===== config.mk =====
export PLATFORM = asap7
export DESIGN_NAME = ex_hazard_unit
export DESIGN_NICKNAME = d
export VERILOG_FILES = /design/src/rtl/ex_hazard_pkg.sv /design/src/rtl/ex_hazard_unit_fwd_sel.sv /design/src/rtl/ex_hazard_unit.sv
export SDC_FILE = /design/constraint.sdc
export NUM_CORES = 1
export LEC_CHECK = 0
export BUFFER_PORTS_ARGS = -buffer_cell BUFx4_ASAP7_75t_R
export CAP_MARGIN = 0
export CORE_MARGIN = 1
export CORE_UTILIZATION = 45
export CORNER = TC
export CTS_CLUSTER_DIAMETER = 40
export CTS_CLUSTER_SIZE = 40
export DETAILED_ROUTE_END_ITERATION = 7
export HOLD_SLACK_MARGIN = 12.0
export MAX_ROUTING_LAYER = M5
export PLACE_DENSITY = 0.81
export SKIP_LAST_GASP = 1
export SLEW_MARGIN = 20
export SYNTH_ARGS = -nofsm -noshare
export SYNTH_HDL_FRONTEND = slang
export SYNTH_SLANG_ARGS = --single-unit

===== constraint.sdc =====
# times in ps, capacitances in fF
create_clock -name CLK -period 220 [get_ports CLK]
set_clock_uncertainty 20 [all_clocks]
set_input_delay 22 -clock CLK [delete_from_list [all_inputs] [get_ports CLK]]
set_output_delay 22 -clock CLK [all_outputs]
set_load 2 [all_outputs]

===== src/rtl/ex_hazard_pkg.sv =====
// Shared types and constants for the EX-stage hazard unit: forward-select encoding,
// stall FSM states and the default index of the program-counter register.
package ex_hazard_pkg;

  typedef enum logic [1:0] {
    FWD_RF  = 2'b00,
    FWD_WB  = 2'b01,
    FWD_MEM = 2'b10
  } fwd_sel_t;

  typedef enum logic [0:0] {
    IDLE   = 1'b0,
    LSTALL = 1'b1
  } hz_state_t;

  localparam int unsigned REG_PC = 15;

endpackage


===== src/rtl/ex_hazard_unit_fwd_sel.sv =====
// Operand forward selector for one EX source register: the MEM stage result wins
// over the WB result, and the PC register is never forwarded.
module hazard_fwd_sel
  import ex_hazard_pkg::*;
#(
  parameter int unsigned RA_W   = 4,
  parameter int unsigned PC_REG = REG_PC
) (
  input  logic [RA_W-1:0] A_E,
  input  logic            RF_WE_M,
  input  logic [RA_W-1:0] A3_M,
  input  logic            RF_WE_W,
  input  logic [RA_W-1:0] A3_W,
  output fwd_sel_t        Fwd
);

  localparam logic [RA_W-1:0] PC_ADDR = RA_W'(PC_REG);

  always_comb begin
    Fwd = FWD_RF;
    if (A_E == PC_ADDR) begin
      Fwd = FWD_RF;
    end else if (RF_WE_M && (A3_M == A_E)) begin
      Fwd = FWD_MEM;
    end else if (RF_WE_W && (A3_W == A_E)) begin
      Fwd = FWD_WB;
    end else begin
      Fwd = FWD_RF;
    end
  end

endmodule


===== src/rtl/ex_hazard_unit.sv =====
// EX-stage hazard unit: operand forwarding, branch flush and load-use stall stretching.
// Optional HAZARD_PERF_EN adds saturating StallCnt/FlushCnt performance counters.
module ex_hazard_unit
  import ex_hazard_pkg::*;
#(
  parameter int unsigned RA_W           = 4,
  parameter int unsigned LOAD_STALL_CYC = 1,
  parameter int unsigned PC_REG         = REG_PC
) (
  input  logic            CLK,
  input  logic            RST,
  input  logic [RA_W-1:0] A1_D,
  input  logic [RA_W-1:0] A2_D,
  input  logic            Use1_D,
  input  logic            Use2_D,
  input  logic [RA_W-1:0] A1_E,
  input  logic [RA_W-1:0] A2_E,
  input  logic            RF_WE_E,
  input  logic            WBSelect_E,
  input  logic [RA_W-1:0] A3_E,
  input  logic            BranchTaken_E,
  input  logic            RF_WE_M,
  input  logic [RA_W-1:0] A3_M,
  input  logic            RF_WE_W,
  input  logic [RA_W-1:0] A3_W,
  output logic            StallF,
  output logic            StallD,
  output logic            FlushD,
  output logic            FlushE,
  output logic [1:0]      ForwardA_E,
`ifdef HAZARD_PERF_EN
  output logic [31:0]     StallCnt,
  output logic [31:0]     FlushCnt,
`endif
  output logic [1:0]      ForwardB_E
);

  localparam logic [RA_W-1:0] PC_ADDR  = RA_W'(PC_REG);
  localparam bit              MULTI    = (LOAD_STALL_CYC > 1);
  localparam logic [3:0]      CNT_INIT = MULTI ? 4'(LOAD_STALL_CYC - 2) : 4'd0;

  fwd_sel_t  fwd_a, fwd_b;
  hz_state_t state_d, state_q;
  logic [3:0] count_d, count_q;
  logic stall, flush_d, flush_e, lduse;

  hazard_fwd_sel #(.RA_W(RA_W), .PC_REG(PC_REG)) u_fwd_a (
    .A_E(A1_E), .RF_WE_M(RF_WE_M), .A3_M(A3_M), .RF_WE_W(RF_WE_W), .A3_W(A3_W), .Fwd(fwd_a)
  );

  hazard_fwd_sel #(.RA_W(RA_W), .PC_REG(PC_REG)) u_fwd_b (
    .A_E(A2_E), .RF_WE_M(RF_WE_M), .A3_M(A3_M), .RF_WE_W(RF_WE_W), .A3_W(A3_W), .Fwd(fwd_b)
  );

  assign lduse = RF_WE_E && WBSelect_E && (A3_E != PC_ADDR) &&
                 ((Use1_D && (A1_D == A3_E)) || (Use2_D && (A2_D == A3_E)));

  // A branch outranks a load-use hazard; LSTALL ignores branches since EX holds a bubble.
  always_comb begin
    state_d = state_q;
    count_d = count_q;
    stall   = 1'b0;
    flush_d = 1'b0;
    flush_e = 1'b0;
    case (state_q)
      IDLE: begin
        if (BranchTaken_E) begin
          flush_d = 1'b1;
          flush_e = 1'b1;
        end else if (lduse) begin
          stall   = 1'b1;
          flush_e = 1'b1;
          if (MULTI) begin
            state_d = LSTALL;
            count_d = CNT_INIT;
          end else begin
            state_d = IDLE;
          end
        end else begin
          state_d = IDLE;
        end
      end
      LSTALL: begin
        stall   = 1'b1;
        flush_e = 1'b1;
        if (count_q == 4'd0) begin
          state_d = IDLE;
        end else begin
          count_d = count_q - 4'd1;
        end
      end
      default: begin
        state_d = IDLE;
        count_d = 4'd0;
      end
    endcase
  end

  always_ff @(posedge CLK or negedge RST) begin
    if (!RST) begin
      state_q <= IDLE;
      count_q <= 4'd0;
    end else begin
      state_q <= state_d;
      count_q <= count_d;
    end
  end

  // Outputs are zero-latency, so they are gated directly by reset.
  assign StallF     = RST & stall;
  assign StallD     = RST & stall;
  assign FlushD     = RST & flush_d;
  assign FlushE     = RST & flush_e;
  assign ForwardA_E = RST ? fwd_a : FWD_RF;
  assign ForwardB_E = RST ? fwd_b : FWD_RF;

`ifdef HAZARD_PERF_EN
  logic [31:0] stall_cnt_d, stall_cnt_q, flush_cnt_d, flush_cnt_q;

  always_comb begin
    stall_cnt_d = stall_cnt_q;
    flush_cnt_d = flush_cnt_q;
    if (StallD && (stall_cnt_q != 32'hFFFF_FFFF)) begin
      stall_cnt_d = stall_cnt_q + 32'd1;
    end else begin
      stall_cnt_d = stall_cnt_q;
    end
    if (FlushD && (flush_cnt_q != 32'hFFFF_FFFF)) begin
      flush_cnt_d = flush_cnt_q + 32'd1;
    end else begin
      flush_cnt_d = flush_cnt_q;
    end
  end

  always_ff @(posedge CLK or negedge RST) begin
    if (!RST) begin
      stall_cnt_q <= 32'd0;
      flush_cnt_q <= 32'd0;
    end else begin
      stall_cnt_q <= stall_cnt_d;
      flush_cnt_q <= flush_cnt_d;
    end
  end

  assign StallCnt = stall_cnt_q;
  assign FlushCnt = flush_cnt_q;
`endif

endmodule


===== asap7_excerpts/config.mk =====
# From asap7/config.mk (excerpt)
# A value set with ?= is a default, which the design's own settings replace.
export DONT_USE_CELLS          = *x1p*_ASAP7* *xp*_ASAP7*
export DONT_USE_CELLS          += SDF* ICG*
export PLACE_DENSITY ?= 0.60
export MIN_ROUTING_LAYER       ?= M2
export MIN_CLK_ROUTING_LAYER   ?= M4
export MAX_ROUTING_LAYER       ?= M7

===== asap7_excerpts/tech.lef =====
# From asap7/lef/asap7_tech_1x_201209.lef (excerpt)
LAYER M2
  TYPE ROUTING ;
  DIRECTION HORIZONTAL ;
  WIDTH 0.018 ;
  PITCH 0.045 0.036 ;
END M2
LAYER M3
  TYPE ROUTING ;
  DIRECTION VERTICAL ;
  PITCH 0.036 ;
  WIDTH 0.018 ;
END M3
LAYER M4
  TYPE ROUTING ;
  DIRECTION HORIZONTAL ;
  PITCH 0.048 ;
  WIDTH 0.024 ;
END M4
LAYER M5
  TYPE ROUTING ;
  DIRECTION VERTICAL ;
  PITCH 0.048 ;
  WIDTH 0.024 ;
END M5
LAYER M6
  TYPE ROUTING ;
  DIRECTION HORIZONTAL ;
  PITCH 0.064 ;
  WIDTH 0.032 ;
END M6
LAYER M7
  TYPE ROUTING ;
  DIRECTION VERTICAL ;
  PITCH 0.064 ;
  WIDTH 0.032 ;
  TYPE ROUTING ;
  DIRECTION VERTICAL ;
END M7
# From asap7/lef/asap7sc7p5t_28_R_1x_220121a.lef (excerpt)
SITE asap7sc7p5t
  CLASS CORE ;
  SIZE 0.054 BY 0.270 ;
END asap7sc7p5t

===== asap7_excerpts/setRC.tcl =====
# From asap7/setRC.tcl (excerpt)
# kohm/um and fF/um, for estimates until the routed wires are extracted.
set_layer_rc -layer M2 -resistance 4.62311E-02 -capacitance 1.84542E-01
set_layer_rc -layer M3 -resistance 3.63251E-02 -capacitance 1.53955E-01
set_layer_rc -layer M4 -resistance 2.03083E-02 -capacitance 1.89434E-01
set_layer_rc -layer M5 -resistance 1.93005E-02 -capacitance 1.71593E-01
set_layer_rc -layer M6 -resistance 1.18619E-02 -capacitance 1.76146E-01
set_layer_rc -layer M7 -resistance 1.25311E-02 -capacitance 1.47030E-01
set_wire_rc -signal -resistance 3.23151E-02 -capacitance 1.73323E-01
set_wire_rc -clock -resistance 5.13971E-02 -capacitance 1.44549E-01

===== asap7_excerpts/cells.lib =====
/* An excerpt, not the whole library; the values are those that the flow read. Cells: for some kinds
   of gate, the type with the most total area after synthesis (run 1). It also covers part of the
   worst setup path after synthesis (run 1). Some of that path's arcs have their delay table, in
   full. Where several tables fit an arc's edges, the slowest sets its delay; tables that set no
   delay on this path are left out. Units and nominal conditions, the same in each file, are given
   once. Other cells, attributes and tables are omitted. */
/* asap7/lib/NLDM/asap7sc7p5t_INVBUF_RVT_TT_nldm_220122.lib.gz */
library (asap7sc7p5t_INVBUF_RVT_TT_nldm_211120) {
  delay_model : table_lookup;
  capacitive_load_unit (1,ff);
  leakage_power_unit : "1pW";
  time_unit : "1ps";
  voltage_unit : "1V";
  nom_temperature : 25;
  nom_voltage : 0.7;
  operating_conditions (PVT_0P7V_25C) {
    process : 1;
    temperature : 25;
    voltage : 0.7;
  }
  lu_table_template (delay_template_7x7_x1) {
    variable_1 : input_net_transition;
    variable_2 : total_output_net_capacitance;
  }
  cell (BUFx2_ASAP7_75t_R) {
    area : 0.0729;
    pin (Y) {
      direction : output;
      function : "A";
      timing () {
        related_pin : "A";
        timing_sense : positive_unate;
        timing_type : combinational;
        cell_fall (delay_template_7x7_x1) {
          index_1 ("5, 10, 20, 40, 80, 160, 320");
          index_2 ("1.44, 2.88, 5.76, 11.52, 23.04, 46.08, 92.16");
          values ( \
            "18.469, 21.5177, 26.7805, 36.4587, 55.2937, 92.8053, 167.651", \
            "20.1543, 23.2247, 28.4881, 38.1668, 57.0363, 94.5265, 169.396", \
            "23.8343, 26.8191, 32.0155, 41.7962, 60.6564, 98.2173, 173.081", \
            "30.2713, 33.4216, 38.7057, 48.4234, 67.1997, 104.667, 179.54", \
            "39.1506, 42.5447, 48.1008, 57.9234, 76.8625, 114.324, 189.127", \
            "51.4428, 55.2048, 61.1634, 71.2342, 90.1515, 127.804, 202.553", \
            "67.8243, 72.1925, 78.8022, 89.4095, 108.375, 145.638, 220.33" \
          );
        }
      }
    }
    pin (A) {
      direction : input;
      capacitance : 0.534279;
    }
  }
  cell (INVx1_ASAP7_75t_R) {
    area : 0.04374;
    leakage_power () {
      value : 51.1588;
    }
    pin (Y) {
      direction : output;
      function : "!A";
    }
    pin (A) {
      direction : input;
      capacitance : 0.619928;
    }
  }
}
/* asap7/lib/NLDM/asap7sc7p5t_OA_RVT_TT_nldm_211120.lib.gz */
library (asap7sc7p5t_OA_RVT_TT_nldm_211120) {
  lu_table_template (delay_template_7x7_x1) {
    variable_1 : input_net_transition;
    variable_2 : total_output_net_capacitance;
  }
  cell (OA211x2_ASAP7_75t_R) {
    area : 0.11664;
    pin (Y) {
      direction : output;
      function : "(A1 * B * C) + (A2 * B * C)";
      timing () {
        related_pin : "C";
        timing_sense : positive_unate;
        timing_type : combinational;
        when : "(A1 * A2 * B)";
        cell_fall (delay_template_7x7_x1) {
          index_1 ("5, 10, 20, 40, 80, 160, 320");
          index_2 ("1.44, 2.88, 5.76, 11.52, 23.04, 46.08, 92.16");
          values ( \
            "37.0058, 41.0607, 47.5157, 58.1901, 77.7215, 115.512, 190.652", \
            "38.6479, 42.7264, 49.1665, 59.8445, 79.4002, 117.215, 192.336", \
            "42.104, 46.1781, 52.5883, 63.3702, 82.926, 120.724, 195.861", \
            "49.774, 53.8421, 60.2916, 71.0875, 90.6308, 128.458, 203.58", \
            "64.0913, 68.2256, 74.6866, 85.4773, 104.973, 142.811, 217.838", \
            "86.499, 91.0953, 98.195, 109.334, 129.061, 166.855, 241.953", \
            "118.42, 123.889, 131.769, 143.737, 163.894, 201.632, 276.585" \
          );
        }
      }
    }
    pin (A1) {
      direction : input;
      capacitance : 0.488092;
    }
    pin (A2) {
      direction : input;
      capacitance : 0.516908;
    }
    pin (B) {
      direction : input;
      capacitance : 0.393812;
    }
    pin (C) {
      direction : input;
      capacitance : 0.404454;
    }
  }
}
/* asap7/lib/NLDM/asap7sc7p5t_SEQ_RVT_TT_nldm_220123.lib */
library (asap7sc7p5t_SEQ_RVT_TT_nldm_220123) {
  cell (DFFASRHQNx1_ASAP7_75t_R) {
    area : 0.37908;
    leakage_power () {
      value : 288.555;
    }
    pin (QN) {
      direction : output;
      function : "IQN";
    }
    pin (CLK) {
      direction : input;
      capacitance : 0.462899;
    }
    pin (D) {
      direction : input;
      capacitance : 0.561679;
    }
    pin (RESETN) {
      direction : input;
      capacitance : 0.73979;
    }
    pin (SETN) {
      direction : input;
      capacitance : 1.07945;
    }
    ff (IQN,IQNN) {
      clear : "!SETN";
      clocked_on : "CLK";
      next_state : "!D";
      preset : "!RESETN";
    }
  }
}
/* asap7/lib/NLDM/asap7sc7p5t_SIMPLE_RVT_TT_nldm_211120.lib.gz */
library (asap7sc7p5t_SIMPLE_RVT_TT_nldm_211120) {
  lu_table_template (delay_template_7x7_x1) {
    variable_1 : input_net_transition;
    variable_2 : total_output_net_capacitance;
  }
  cell (XNOR2x1_ASAP7_75t_R) {
    area : 0.17496;
    pin (Y) {
      direction : output;
      function : "(A * B) + (!A * !B)";
      timing () {
        related_pin : "A";
        timing_sense : positive_unate;
        timing_type : combinational;
        when : "B";
        cell_fall (delay_template_7x7_x1) {
          index_1 ("5, 10, 20, 40, 80, 160, 320");
          index_2 ("0.72, 1.44, 2.88, 5.76, 11.52, 23.04, 46.08");
          values ( \
            "17.6996, 19.9394, 24.0637, 32.0966, 48.2442, 80.7502, 145.909", \
            "19.3918, 21.6212, 25.8281, 33.9543, 50.0417, 82.5506, 147.715", \
            "22.6639, 24.9484, 29.152, 37.3107, 53.5036, 86.0182, 151.183", \
            "27.9816, 30.2574, 34.5572, 42.8573, 59.1928, 91.6525, 156.847", \
            "35.312, 37.8061, 42.2731, 50.5731, 66.8038, 99.382, 164.512", \
            "45.2438, 47.9869, 52.6594, 61.1154, 77.5503, 110.139, 175.076", \
            "58.4098, 61.5383, 66.6368, 75.4158, 91.9182, 124.48, 189.388" \
          );
        }
      }
    }
    pin (A) {
      direction : input;
      capacitance : 1.51956;
    }
    pin (B) {
      direction : input;
      capacitance : 1.51635;
    }
  }
  cell (XNOR2x2_ASAP7_75t_R) {
    area : 0.16038;
    leakage_power () {
      value : 236.537;
    }
    pin (Y) {
      direction : output;
      function : "(A * B) + (!A * !B)";
    }
    pin (A) {
      direction : input;
      capacitance : 0.972655;
    }
    pin (B) {
      direction : input;
      capacitance : 0.940348;
    }
  }
}

; ---- The excerpt's cells in the synthesized netlist (run 1)
[synth_cells_by_type]
columns = lib_cell, count, area_um2
row1 = DFFASRHQNx1, 5, 1.895
row2 = XNOR2x2, 7, 1.123
row3 = INVx1, 15, 0.656
row4 = XNOR2x1, 1, 0.175
row5 = OA211x2, 1, 0.117
row6 = BUFx2, 1, 0.073
row7 = types not in the excerpt (17), 51, 5.715
row8 = all cells, 81, 9.754

; ---- Worst setup path after synthesis (run 1), arc by arc
; No wires, ideal clock.
[synth_launch]
kind = input port to output port
port_arrival_ps = 22.0
[synth_arcs]
columns = lib_cell, arc, edges, input_transition_ps, load_fF, arc_delay_ps, out_arrival_ps
row1 = XNOR2x1, A->Y, fall->fall, 0.0, 0.40, 15.0, 37.0
row2 = OA211x2, C->Y, fall->fall, 9.7, 0.54, 36.0, 73.0
row3 = AND4x1, C->Y, fall->fall, 12.5, 0.57, 17.6, 90.6
row4 = AO21x1, B->Y, fall->fall, 7.7, 0.95, 22.4, 113.0
row5 = AO22x1, B1->Y, fall->fall, 11.4, 2.53, 34.1, 147.2
row6 = BUFx2, A->Y, fall->fall, 23.0, 2.00, 26.0, 173.1
[synth_path_end]
t_arrival_ps = 173.1
required_ps = 178.0
path_slack_ps = 4.9

==> results of run 1 <==
## cell usage after synthesis
cell type / n / area (µm²)
INVx1: 15 / 0.656
AND3x1: 7 / 0.612
XNOR2x2: 7 / 1.12
XOR2x2: 7 / 1.12
NAND2x1: 6 / 0.525
DFFASRHQNx1: 5 / 1.90
OA21x2: 5 / 0.510
AND4x1: 4 / 0.408
AOI22x1: 3 / 0.437
NOR2x1: 3 / 0.262
OA222x2: 3 / 0.525
AND3x2: 2 / 0.204
AOI21x1: 2 / 0.233
OR3x1: 2 / 0.175
OR5x1: 2 / 0.233
AND2x2: 1 / 0.0875
AO21x1: 1 / 0.0875
AO22x1: 1 / 0.131
BUFx2: 1 / 0.0729
OA211x2: 1 / 0.117
OAI21x1: 1 / 0.117
TIEHIx1: 1 / 0.0437
XNOR2x1: 1 / 0.175
## logic make-up after synthesis
family,after synthesis,synth area share (%)
AO/OA/AOI/OAI,17,22.1
XOR/XNOR,15,24.8
buffers and inverters,16,7.47
flip-flops,5,19.4
other,1,0.448
AND/OR/NAND/NOR,27,25.7
## metrics by stage
step                TNS, ps  hold WS [ps]  area, µm²  util (%)  setup slack, ps
CTS                   -13.1          19.6       19.5      98.5            -5.65
global placement       -125          5.38       17.4      87.6            -22.1
floorplan                 0         -19.2       9.93         -             4.87
detailed placement     -142          5.55       17.4      87.6            -25.7
## what timing repair did
item | in CTS
cloned | 0
pin swaps | 17
endpoints found under the hold margin | 5
gates resized for setup | 46
setup buffers | 3
setup endpoints to repair | 7
hold buffers | 3
==> summary.txt, run 1 <==
Status - aborted with a tool error
Failing step - 5_1_grt
Error msg - [ERROR DPL-0038] Utilization greater than 100%, impossible to legalize
Io pins - 45
HPWL after DPL - 245 µm
Synth Cell Area - 9.75 µm²
Post-Synthesis Cells - 81
Syn Area/Cell - 0.120 µm²
Warnings, synthesis - 1
H-tree Lvls - 1
Largest net degree at the start of global routing - 9
Worst endpoint type - primary output
Maximum clock path buffer count - 2
Clock tree sinks - 5
I/O Buffers - 44
RePlAce Congestion - 0.524
Yosys cell types - 23
Starting density of the core - 49.2%
Worst_ep grt - FlushE
Sequential-to-total area share from yosys stat - 19.4%
Clock root cell - BUFx2
Yosys reg bits - 5
# rows - 16
Placed cells - 184
Height of the die - 6.66 µm
Die width - 6.66 µm
CTS Buf Count - 3
==> run 2, diff against run 1 <==
--- a/config.mk
+++ b/config.mk
@@ -7,15 +7,11 @@
 export LEC_CHECK = 0
 export BUFFER_PORTS_ARGS = -buffer_cell BUFx4_ASAP7_75t_R
 export CAP_MARGIN = 0
-export CORE_MARGIN = 1
-export CORE_UTILIZATION = 45
+export CORE_AREA = 1 1 9.1 9.3
 export CORNER = TC
-export CTS_CLUSTER_DIAMETER = 40
-export CTS_CLUSTER_SIZE = 40
 export DETAILED_ROUTE_END_ITERATION = 7
-export HOLD_SLACK_MARGIN = 12.0
-export MAX_ROUTING_LAYER = M5
-export PLACE_DENSITY = 0.81
+export DIE_AREA = 0 0 10.1 10.3
+export PLACE_DENSITY_LB_ADDON = 0.15
 export SKIP_LAST_GASP = 1
 export SLEW_MARGIN = 20
 export SYNTH_ARGS = -nofsm -noshare
==> summary.txt, run 2 <==
Status - complete, but fails checks
Failing checks - negative setup slack
CP bufs+invs - 2
Critical path peak fanout - 2
Most common cell after layout, fill and taps aside - BUFx3
Cell with the most instances after synthesis - INVx1
Synth Flop Type - DFFASRHQNx1
Total GRT Usage - 3.66%
Worst-Margin Slew - 44.8 ps
Sequential-to-total area share from yosys stat - 19.4% (unchanged)
GRT overflow - 0
Slew Limit Fails - 0
Residual DRC - 0
Core area - 65.2 µm²
# rows - 30 (+14)
Syn Area/Cell - 0.120 µm² (unchanged)
Post-route minimum period - 224 ps
Starting density of the core - 15.0% (-34 points)
Worst Path Arrival - 182 ps
Hold Fails Final Rpt - 0
Ranking of synthesized cells by area - DFFASRHQNx1 19%, XNOR2x2 12%, XOR2x2 12%, INVx1 6.7%, AND3x1 6.3%
Synth top area share - 19.4% (unchanged)
Setup violators final - 4
First-pass GRT wire length - 496 µm
Biggest area consumer among synthesized cells - DFFASRHQNx1
Final WS setup - -3.87 ps
Slowest-stage cell, CP - OR5x1
Register clock-pin slew on the reported worst setup and hold paths - 13 ps
Fraction of layout instances using a drive strength above 1 - 69.6%
DRT Wirelength - 303 µm
PwrDens - 5440 nW/µm²
Warnings, synthesis - 1 (unchanged)
Static leakage - 0.0204 µW
Synth Cell Area - 9.75 µm² (unchanged)
Via count - 1028
Max reg flops - 4
Clock tree sinks - 5 (unchanged)
RePlAce Congestion - 0.500 (-4.5%)
Final Power - 114 µW
Worst path cell trace - BUFx12f, AND3x4, OR3x1, OA21x2, OR5x1, NOR2x1, BUFx4f
Post-Synthesis Cells - 81 (unchanged)
Max transition margin - 86.0%
Vias in the first global route - 1103
WL/cell - 1.37 µm
CP endpoint kind - primary output
CP Data Required Time - 178 ps
Top Registers - count_q (4), state_q (1)
Hold Crit Class - input port to asynchronous set/reset pin
H-tree Lvls - 1 (unchanged)
# diodes - 0
Setup TNS - -10.8 ps
Layout area overhead - 115%
Io pins - 45 (unchanged)
CTS tree - built
Period utilisation layout - 102%
Drt initial violations - 13
Most frequent cells in the layout - 23 x BUFx3, 21 x BUFx4, 13 x BUFx4f
Clock root cell - BUFx2
CTS Buf Count - 3 (unchanged)
Fillers - 333
RSZ-0062 raised after global routing - yes
Max-cap violations - 0
CP max stage delay - 43 ps
FMAX - 4.47 GHz
Maximum clock path buffer count - 2 (unchanged)
Pre-antenna DRT Iters - 2
Largest net degree at the start of global routing - 8
Yosys reg bits - 5 (unchanged)
Critical path class - input port to primary output
I/O Buffers - 44 (unchanged)
HPWL after DPL - 274 µm (+12%)
Final antenna-violating net count - 0
Asr flop ratio synth - 100% (unchanged)
Kind of start point of the critical path - input port
CP top delay family - simple AND/OR/NAND/NOR gates
Avg Vias per Cell - 4.65
Largest register by flop count - count_q
Skew-Pair Late Insertion Delay - 36 ps
Die area - 104 µm²
Most common library cells after synthesis - 15 x INVx1, 7 x AND3x1, 7 x XNOR2x2, 7 x XOR2x2, 6 x NAND2x1
Height of the die - 10.3 µm (+55%)
VDD IR-drop max - 1.50 mV
Yosys cell types - 23 (unchanged)
Die width - 10.1 µm (+52%)
Final nets - 199
Core Util, Final - 32.1%
## run 2: logic make-up (layout without fill, tap and decap cells)
group	Yosys count	after routing	share of synthesized area, %
DFF	5	5	19.4
AOI/OAI and AO/OA	17	17	22.1
and+or+nand+nor	27	27	25.7
xor gates and xnor gates	15	15	24.8
buffers and inverters	16	92	7.47
other	1	5	0.448
## run 2: worst paths after layout
kind                       startpoint       endpoint  slack, ps  depth (start not counted)
max                           A1_E[3]  ForwardA_E[0]         -4                          7
min                               RST        state_q          4                          3
max reg2reg                   state_q     count_q[1]          8                          4
min reg2reg                count_q[3]     count_q[3]         39                          1
max in group asynchronous         RST     count_q[1]        158                          3
min in group CLK           count_q[3]     count_q[3]         39                          1
## run 2: layout make-up
type                    instances  area (µm²)  share of cell area [%]
flip-flops and latches          5        1.90                    9.05
repair buffers                 73        8.63                    41.2
well taps                      60        1.75                    8.36
tie cells                       5       0.219                    1.04
clock buffers                   4       0.292                    1.39
inverters                      15       0.846                    4.04
multi-input cells              59        7.30                    34.9
## run 2: timing repair
| item | CTS | global route |
|---|---|---|
| gates resized for setup | 47 | 12 |
| cloned | 0 | 0 |
| pin swaps | 17 | 7 |
| endpoints found under the setup margin | 7 | 7 |
| hold buffers | 1 | 0 |
| setup buffers | 1 | 1 |
| hold endpoints to repair | 5 | 0 |
## run 2: where the power goes
part,internal (µW),leakage (µW),switching [µW]
Sequential,14.5,0.000699,0
Clock,18.2,0.000273,11.4
Combinational,48.1,0.0195,21.9
Total,80.7,0.0204,33.2
## run 2: per-stage QoR
| step | hold WS [ps] | instance area [µm²] | instances | setup WS, ps |
|---|---|---|---|---|
| CTS | 4.05 | 20.3 | 220 | -4.60 |
| detailed placement | 28.1 | 18.5 | 214 | -26.8 |
| global placement | 28.4 | 18.5 | 214 | -25.3 |
| finish | 3.56 | 20.9 | 221 | -3.87 |
| floorplan | -19.2 | 9.93 | 85 | 4.87 |
| global route | 5.29 | 20.9 | 221 | -8.37 |
## run 2: tightest hold or removal path, delay by kind of cell
kind	cells	cell delay (ps)
buffers and inverters	3	64
## run 2: layer usage
metal,track usage (%),up-vias,wire length (µm)
M1,-,435,-
M2,7.38,528,114
M3,7.02,57,135
M4,2.75,8,45
M5,0.795,0,7
M6,0,0,0
M7,0,-,0
(Power assumes the default switching activity.)
==> run 3, diff against run 2 <==
--- a/config.mk
+++ b/config.mk
@@ -12,6 +12,7 @@
 export DETAILED_ROUTE_END_ITERATION = 7
 export DIE_AREA = 0 0 10.1 10.3
 export PLACE_DENSITY_LB_ADDON = 0.15
+export SETUP_SLACK_MARGIN = 10.0
 export SKIP_LAST_GASP = 1
 export SLEW_MARGIN = 20
 export SYNTH_ARGS = -nofsm -noshare
==> constraint.sdc (replaced) <==
# times in ps, capacitances in fF
create_clock -name CLK -period 290 [get_ports CLK]
set_clock_uncertainty 20 [all_clocks]
set_input_delay 29 -clock CLK [delete_from_list [all_inputs] [get_ports CLK]]
set_output_delay 29 -clock CLK [all_outputs]
set_load 2 [all_outputs]
==> summary.txt, run 3 (synthesis gave the netlist of run 2 again) <==
Status - finished, final reports clean
Hold Crit Class - input port to asynchronous set/reset pin
First-pass GRT wire length - 446 µm (-10%)
# rows - 30 (unchanged)
HPWL after DPL - 245 µm (-10%)
WL M2 - 117 µm (+2.6%)
GRT overflow - 0 (unchanged)
Pre-antenna DRT Iters - 2 (unchanged)
I/O Buffers - 44 (unchanged)
Critical path class - input port to primary output
Maximum clock path buffer count - 2 (unchanged)
Clock root cell - BUFx2
Top Registers - count_q (4), state_q (1)
Reg power frac - 15.3% (+2.6 points)
Vias in the first global route - 952 (-14%)
Part of the power in combinational logic - 54.1% (-7.3 points)
Most common cell after layout, fill and taps aside - BUFx4
Fraction of layout instances using a drive strength above 1 - 56.7% (-13 points)
Height of the die - 10.3 µm (unchanged)
Sw Ratio - 30.7% (+1.5 points)
Register clock-pin slew on the reported worst setup and hold paths - 12 ps (about the same)
Final nets - 172 (-14%)
Max-cap violations - 0 (unchanged)
CTS Buf Count - 3 (unchanged)
# diodes - 0 (unchanged)
Final antenna-violating net count - 0 (unchanged)
Avg Vias per Cell - 4.70 (+1.1%)
Pint - 49.7 µW (-38%)
DR WL M4 - 33 µm (-27%)
Skew-Pair Late Insertion Delay - 36 ps (about the same)
Layout area overhead - 69.5%
Clock tree sinks - 5 (unchanged)
CP endpoint kind - primary output
Starting density of the core - 15.0% (unchanged)
Post-route minimum period - 262 ps
VDD IR-drop max - 0.781 mV (-48%)
DRT Wirelength - 274 µm (-9.6%)
Static leakage - 0.0134 µW (-34%)
Fillers - 306 (-8.1%)
Via count - 912 (-11%)
RSZ-0062 raised after global routing - no
H-tree Lvls - 1 (unchanged)
Hold Fails Final Rpt - 0 (unchanged)
CP Data Required Time - 241 ps (+63 ps)
Io pins - 45 (unchanged)
Worst Path Arrival - 213 ps (+31 ps)
Placed cells - 188 (-12%)
Final Instance Count excl. Fillers - 194 (-12%)
Kind of start point of the critical path - input port
Total GRT Usage - 3.34% (-0.32 points)
Clk network pwr share - 30.6% (+4.7 points)
Setup violators final - 0 (-4)
Worst-Margin Slew - 49.7 ps (+4.90 ps)
RePlAce Congestion - 0.499 (-0.28%)
Largest register by flop count - count_q
Max transition margin - 84.5% (-1.5 points)
Area after DPL - 16.1 µm² (-13%)
Post-cts sizing count - 0 (-100%)
Slew Limit Fails - 0 (unchanged)
Setup TNS - 0 ps (+10.8 ps)
Core area - 65.2 µm² (unchanged)
Largest net degree at the start of global routing - 9 (+1)
P_sw - 22.0 µW (-34%)
PwrDens - 4340 nW/µm² (-20%)
Die area - 104 µm² (unchanged)
WL/cell - 1.41 µm (+3.0%)
Max reg flops - 4 (unchanged)
Residual DRC - 0 (unchanged)
Period utilisation layout - 90.2%
WL M3 - 112 µm (-17%)
FMAX - 3.82 GHz
Drt initial violations - 28 (+15)
Critical path peak fanout - 3 (+1)
Most frequent cells in the layout - 44 x BUFx4, 15 x INVx1, 7 x XNOR2x2, 7 x XOR2x2, 7 x AND3x1
Final instance area - 16.5 µm² (-21%)
Storage element area - 1.90 µm² (unchanged)
CTS tree - built
Die width - 10.1 µm (unchanged)
Multi-input logic area - 7.09 µm² (-3.0%)
==> run 3: worst max-delay path, stage by stage <==
cell	delay, ps
BUFx4	25
XNOR2x1	20
OA211x2	37
AND4x1	18
AO21x1	23
AO22x1	30
BUFx4	29
==> run 3: timing repair <==
action / 4_1_cts / 5_1_grt
setup buffers: 0 / 0
hold buffers: 2 / 0
hold endpoints to repair: 5 / 0
==> run 3: final timing paths <==
kind / from / to / slack, ps / cells after the start
max in group asynchronous: RST / count_q[1] / 220 / 3
hold reg to reg: count_q[3] / count_q[3] / 39 / 1
setup / recovery: A3_E[2] / StallD / 28 / 7
setup reg to reg: count_q[0] / count_q[1] / 74 / 4
min in group CLK: count_q[3] / count_q[3] / 39 / 1
hold / removal: RST / count_q[2] / 12 / 3
==> run 3: through the flow <==
stage | total power [µW] | hold slack, ps | setup WS, ps | utilization (%)
finish | 71.7 | 12.4 | 28.5 | 25.4
global route | 75.3 | 14.8 | 24.4 | 25.4
CTS | 72.5 | 13.5 | 27.4 | 25.4
detailed placement | 49.7 | 13.6 | 28.6 | 24.7
global placement | 49.6 | 13.4 | 30.1 | 24.7
floorplan | 29.3 | -12.2 | 60.9 | -
==> run 3: final cells by class <==
cell class | count | area share, %
tie cells | 5 | 1.32
flip-flops and latches | 5 | 11.5
multi-input cells | 59 | 42.9
inverters | 15 | 3.97
clock buffers | 4 | 1.76
well taps | 60 | 10.6
repair buffers | 46 | 28.0
==> run 3: power groups by stage <==
stage                     logic (µW)  registers, µW  clock network [µW]
after global routing            40.5           11.0                23.9
after CTS                       39.1           11.0                22.4
after detailed placement        38.5           11.2                   0
after floorplan                 18.1           11.2                   0
final                           38.8           11.0                21.9
after global placement          38.4           11.2                   0
==> run 3: routing by layer <==
metal / part of all wire, % / global-route usage, %
M7: 0 / 0
M6: 0 / 0
M5: 3.6 / 1.23
M4: 12 / 2.15
M3: 41 / 5.82
M2: 43 / 7.31
==> run 4, diff against run 3 <==
--- a/config.mk
+++ b/config.mk
@@ -7,10 +7,10 @@
 export LEC_CHECK = 0
 export BUFFER_PORTS_ARGS = -buffer_cell BUFx4_ASAP7_75t_R
 export CAP_MARGIN = 0
-export CORE_AREA = 1 1 9.1 9.3
+export CORE_AREA = 0.5 0.5 8.6 8.8
 export CORNER = TC
 export DETAILED_ROUTE_END_ITERATION = 7
-export DIE_AREA = 0 0 10.1 10.3
+export DIE_AREA = 0 0 9.1 9.3
 export PLACE_DENSITY_LB_ADDON = 0.15
 export SETUP_SLACK_MARGIN = 10.0
 export SKIP_LAST_GASP = 1
==> constraint.sdc (replaced) <==
# times in ps, capacitances in fF
create_clock -name CLK -period 290 [get_ports CLK]
set_clock_uncertainty 20 [all_clocks]
set_input_delay 43.5 -clock CLK [delete_from_list [all_inputs] [get_ports CLK]]
set_output_delay 43.5 -clock CLK [all_outputs]
set_load 2 [all_outputs]
==> summary.txt, run 4 (synthesis gave the netlist of run 2 again) <==
Top Registers - count_q (4), state_q (1)
VDD IR-drop max - 0.663 mV (-15%)
CP most frequent cell - BUFx4
Final antenna-violating net count - 0 (unchanged)
WL/cell - 1.26 µm (-11%)
Via count - 934 (+2.4%)
FMAX - 3.64 GHz (-4.9%)
PwrDens - 4260 nW/µm² (-1.6%)
Largest net degree at the start of global routing - 13 (+4)
Hold Crit Class - input port to asynchronous set/reset pin
CP Data Required Time - 227 ps (-14 ps)
Period utilisation layout - 94.8% (+4.6 points)
Die width - 9.10 µm (-9.9%)
Total GRT Usage - 3.95% (+0.61 points)
Fraction of layout instances using a drive strength above 1 - 60.4% (+3.7 points)
Io pins - 45 (unchanged)
CTS Buf Count - 3 (unchanged)
Slowest-stage cell, CP - OR5x1
H-tree Lvls - 1 (unchanged)
Fillers - 320 (+4.6%)
Post-route minimum period - 275 ps (+13.5 ps)
Clock tree sinks - 5 (unchanged)
Static leakage - 0.0148 µW (+10%)
First-pass GRT wire length - 421 µm (-5.6%)
Core Util, Final - 26.6% (+1.3 points)
Worst Path Arrival - 211 ps (about the same)
Slew Limit Fails - 0 (unchanged)
Layout area overhead - 78.0%
Critical path class - input port to primary output
Avg Vias per Cell - 4.69 (-0.16%)
Skew-Pair Late Insertion Delay - 36 ps (about the same)
Residual DRC - 0 (unchanged)
# diodes - 0 (unchanged)
Height of the die - 9.30 µm (-9.7%)
Drt initial violations - 11 (-61%)
Setup TNS - 0 ps (unchanged)
Setup violators final - 0 (unchanged)
Max reg flops - 4 (unchanged)
CP endpoint kind - primary output
Largest register by flop count - count_q
# rows - 30 (unchanged)
Core area - 65.2 µm² (unchanged)
Maximum clock path buffer count - 2 (unchanged)
Max transition margin - 83.7% (-0.75 points)
Most frequent cells in the layout - 34 x BUFx4, 13 x INVx1, 9 x BUFx4f
Register clock-pin slew on the reported worst setup and hold paths - 12 ps (about the same)
Worst-Margin Slew - 52.2 ps (+2.41 ps)
Most common cell after layout, fill and taps aside - BUFx4
CP max stage delay - 40 ps (+4 ps)
Die area - 84.6 µm² (-19%)
Final nets - 177 (+2.9%)
CTS tree - built
DRT Wirelength - 251 µm (-8.4%)
I/O Buffers - 44 (unchanged)
Status - finished, final reports clean
HPWL after DPL - 222 µm (-9.4%)
Starting density of the core - 15.0% (unchanged)
RePlAce Congestion - 0.509 (+2.0%)
Clock root cell - BUFx2
Vias in the first global route - 1014 (+6.5%)
Max-cap violations - 0 (unchanged)
Final Instance Count excl. Fillers - 199 (+2.6%)
Pre-antenna DRT Iters - 2 (unchanged)
Worst path cell trace - BUFx4, AND3x2, OR3x1, OA21x2, OR5x1, NOR2x1, BUFx4
RSZ-0062 raised after global routing - no
GRT overflow - 0 (unchanged)
Critical path peak fanout - 2 (-1)
Hold Fails Final Rpt - 0 (unchanged)
Placed cells - 193 (+2.7%)
Kind of start point of the critical path - input port
## run 4: timing repair
item | CTS | global route
gates resized for setup | 4 | 13
hold endpoints to repair | 5 | 0
setup buffers | 0 | 1
endpoints found under the setup margin | 6 | 5
cloned | 0 | 0
hold buffers | 1 | 0
pin swaps | 7 | 8
## run 4: worst paths after layout
kind | startpoint | to | slack (ps) | cells after the start
worst max-delay path | A2_E[3] | ForwardB_E[0] | 15 | 7
worst min-delay path | RST | count_q[2] | 3 | 2
worst max register to register | count_q[0] | count_q[1] | 72 | 4
worst min register to register | count_q[3] | count_q[3] | 38 | 1
max in group asynchronous | RST | count_q[3] | 232 | 2
min in group CLK | count_q[3] | count_q[3] | 38 | 1
## run 4: worst max-delay path, delay by kind of cell
| family | cells | cell delay (ps) |
|---|---|---|
| AOI/OAI and AO/OA | 1 | 18 |
| buffers and inverters | 2 | 49 |
| and+or+nand+nor | 4 | 101 |
## run 4: final cells by class
cell class	instances	area (µm²)	share of cell area, %
Tap cell	60	1.75	10.1
Inverter	15	0.685	3.95
Multi-Input combinational cell	59	7.20	41.5
Clock buffer	4	0.292	1.68
Timing Repair Buffer	51	5.32	30.6
Sequential cell	5	1.90	10.9
Tie cell	5	0.219	1.26
## run 4: metal layers
metal	routed length, µm	part of all wire [%]	GRT usage [%]	vias up
M6	0	0	0	0
M5	11	4.4	1.75	0
M7	0	0	0	-
M3	116	46	7.47	61
M2	94	37	8.55	466
M1	-	-	-	391
M4	29	12	1.56	16
## run 4: where the power goes
group	internal [µW]	switching [µW]	total (µW)
Sequential	11.0	0	11.0
Combinational	26.6	14.3	40.9
Clock	13.8	8.35	22.1
## run 4: metrics by stage
stage / area [µm²] / setup slack, ps / hold WS (ps) / total power [µW]
after floorplan: 9.93 / 31.9 / 2.34 / 29.3
after global placement: 16.5 / 1.41 / 28.0 / 51.0
after CTS: 17.0 / 8.74 / 4.04 / 73.6
after global routing: 17.4 / 10.2 / 4.22 / 77.2
after detailed placement: 16.5 / -0.858 / 27.9 / 51.2
final: 17.4 / 15.0 / 3.47 / 74.0
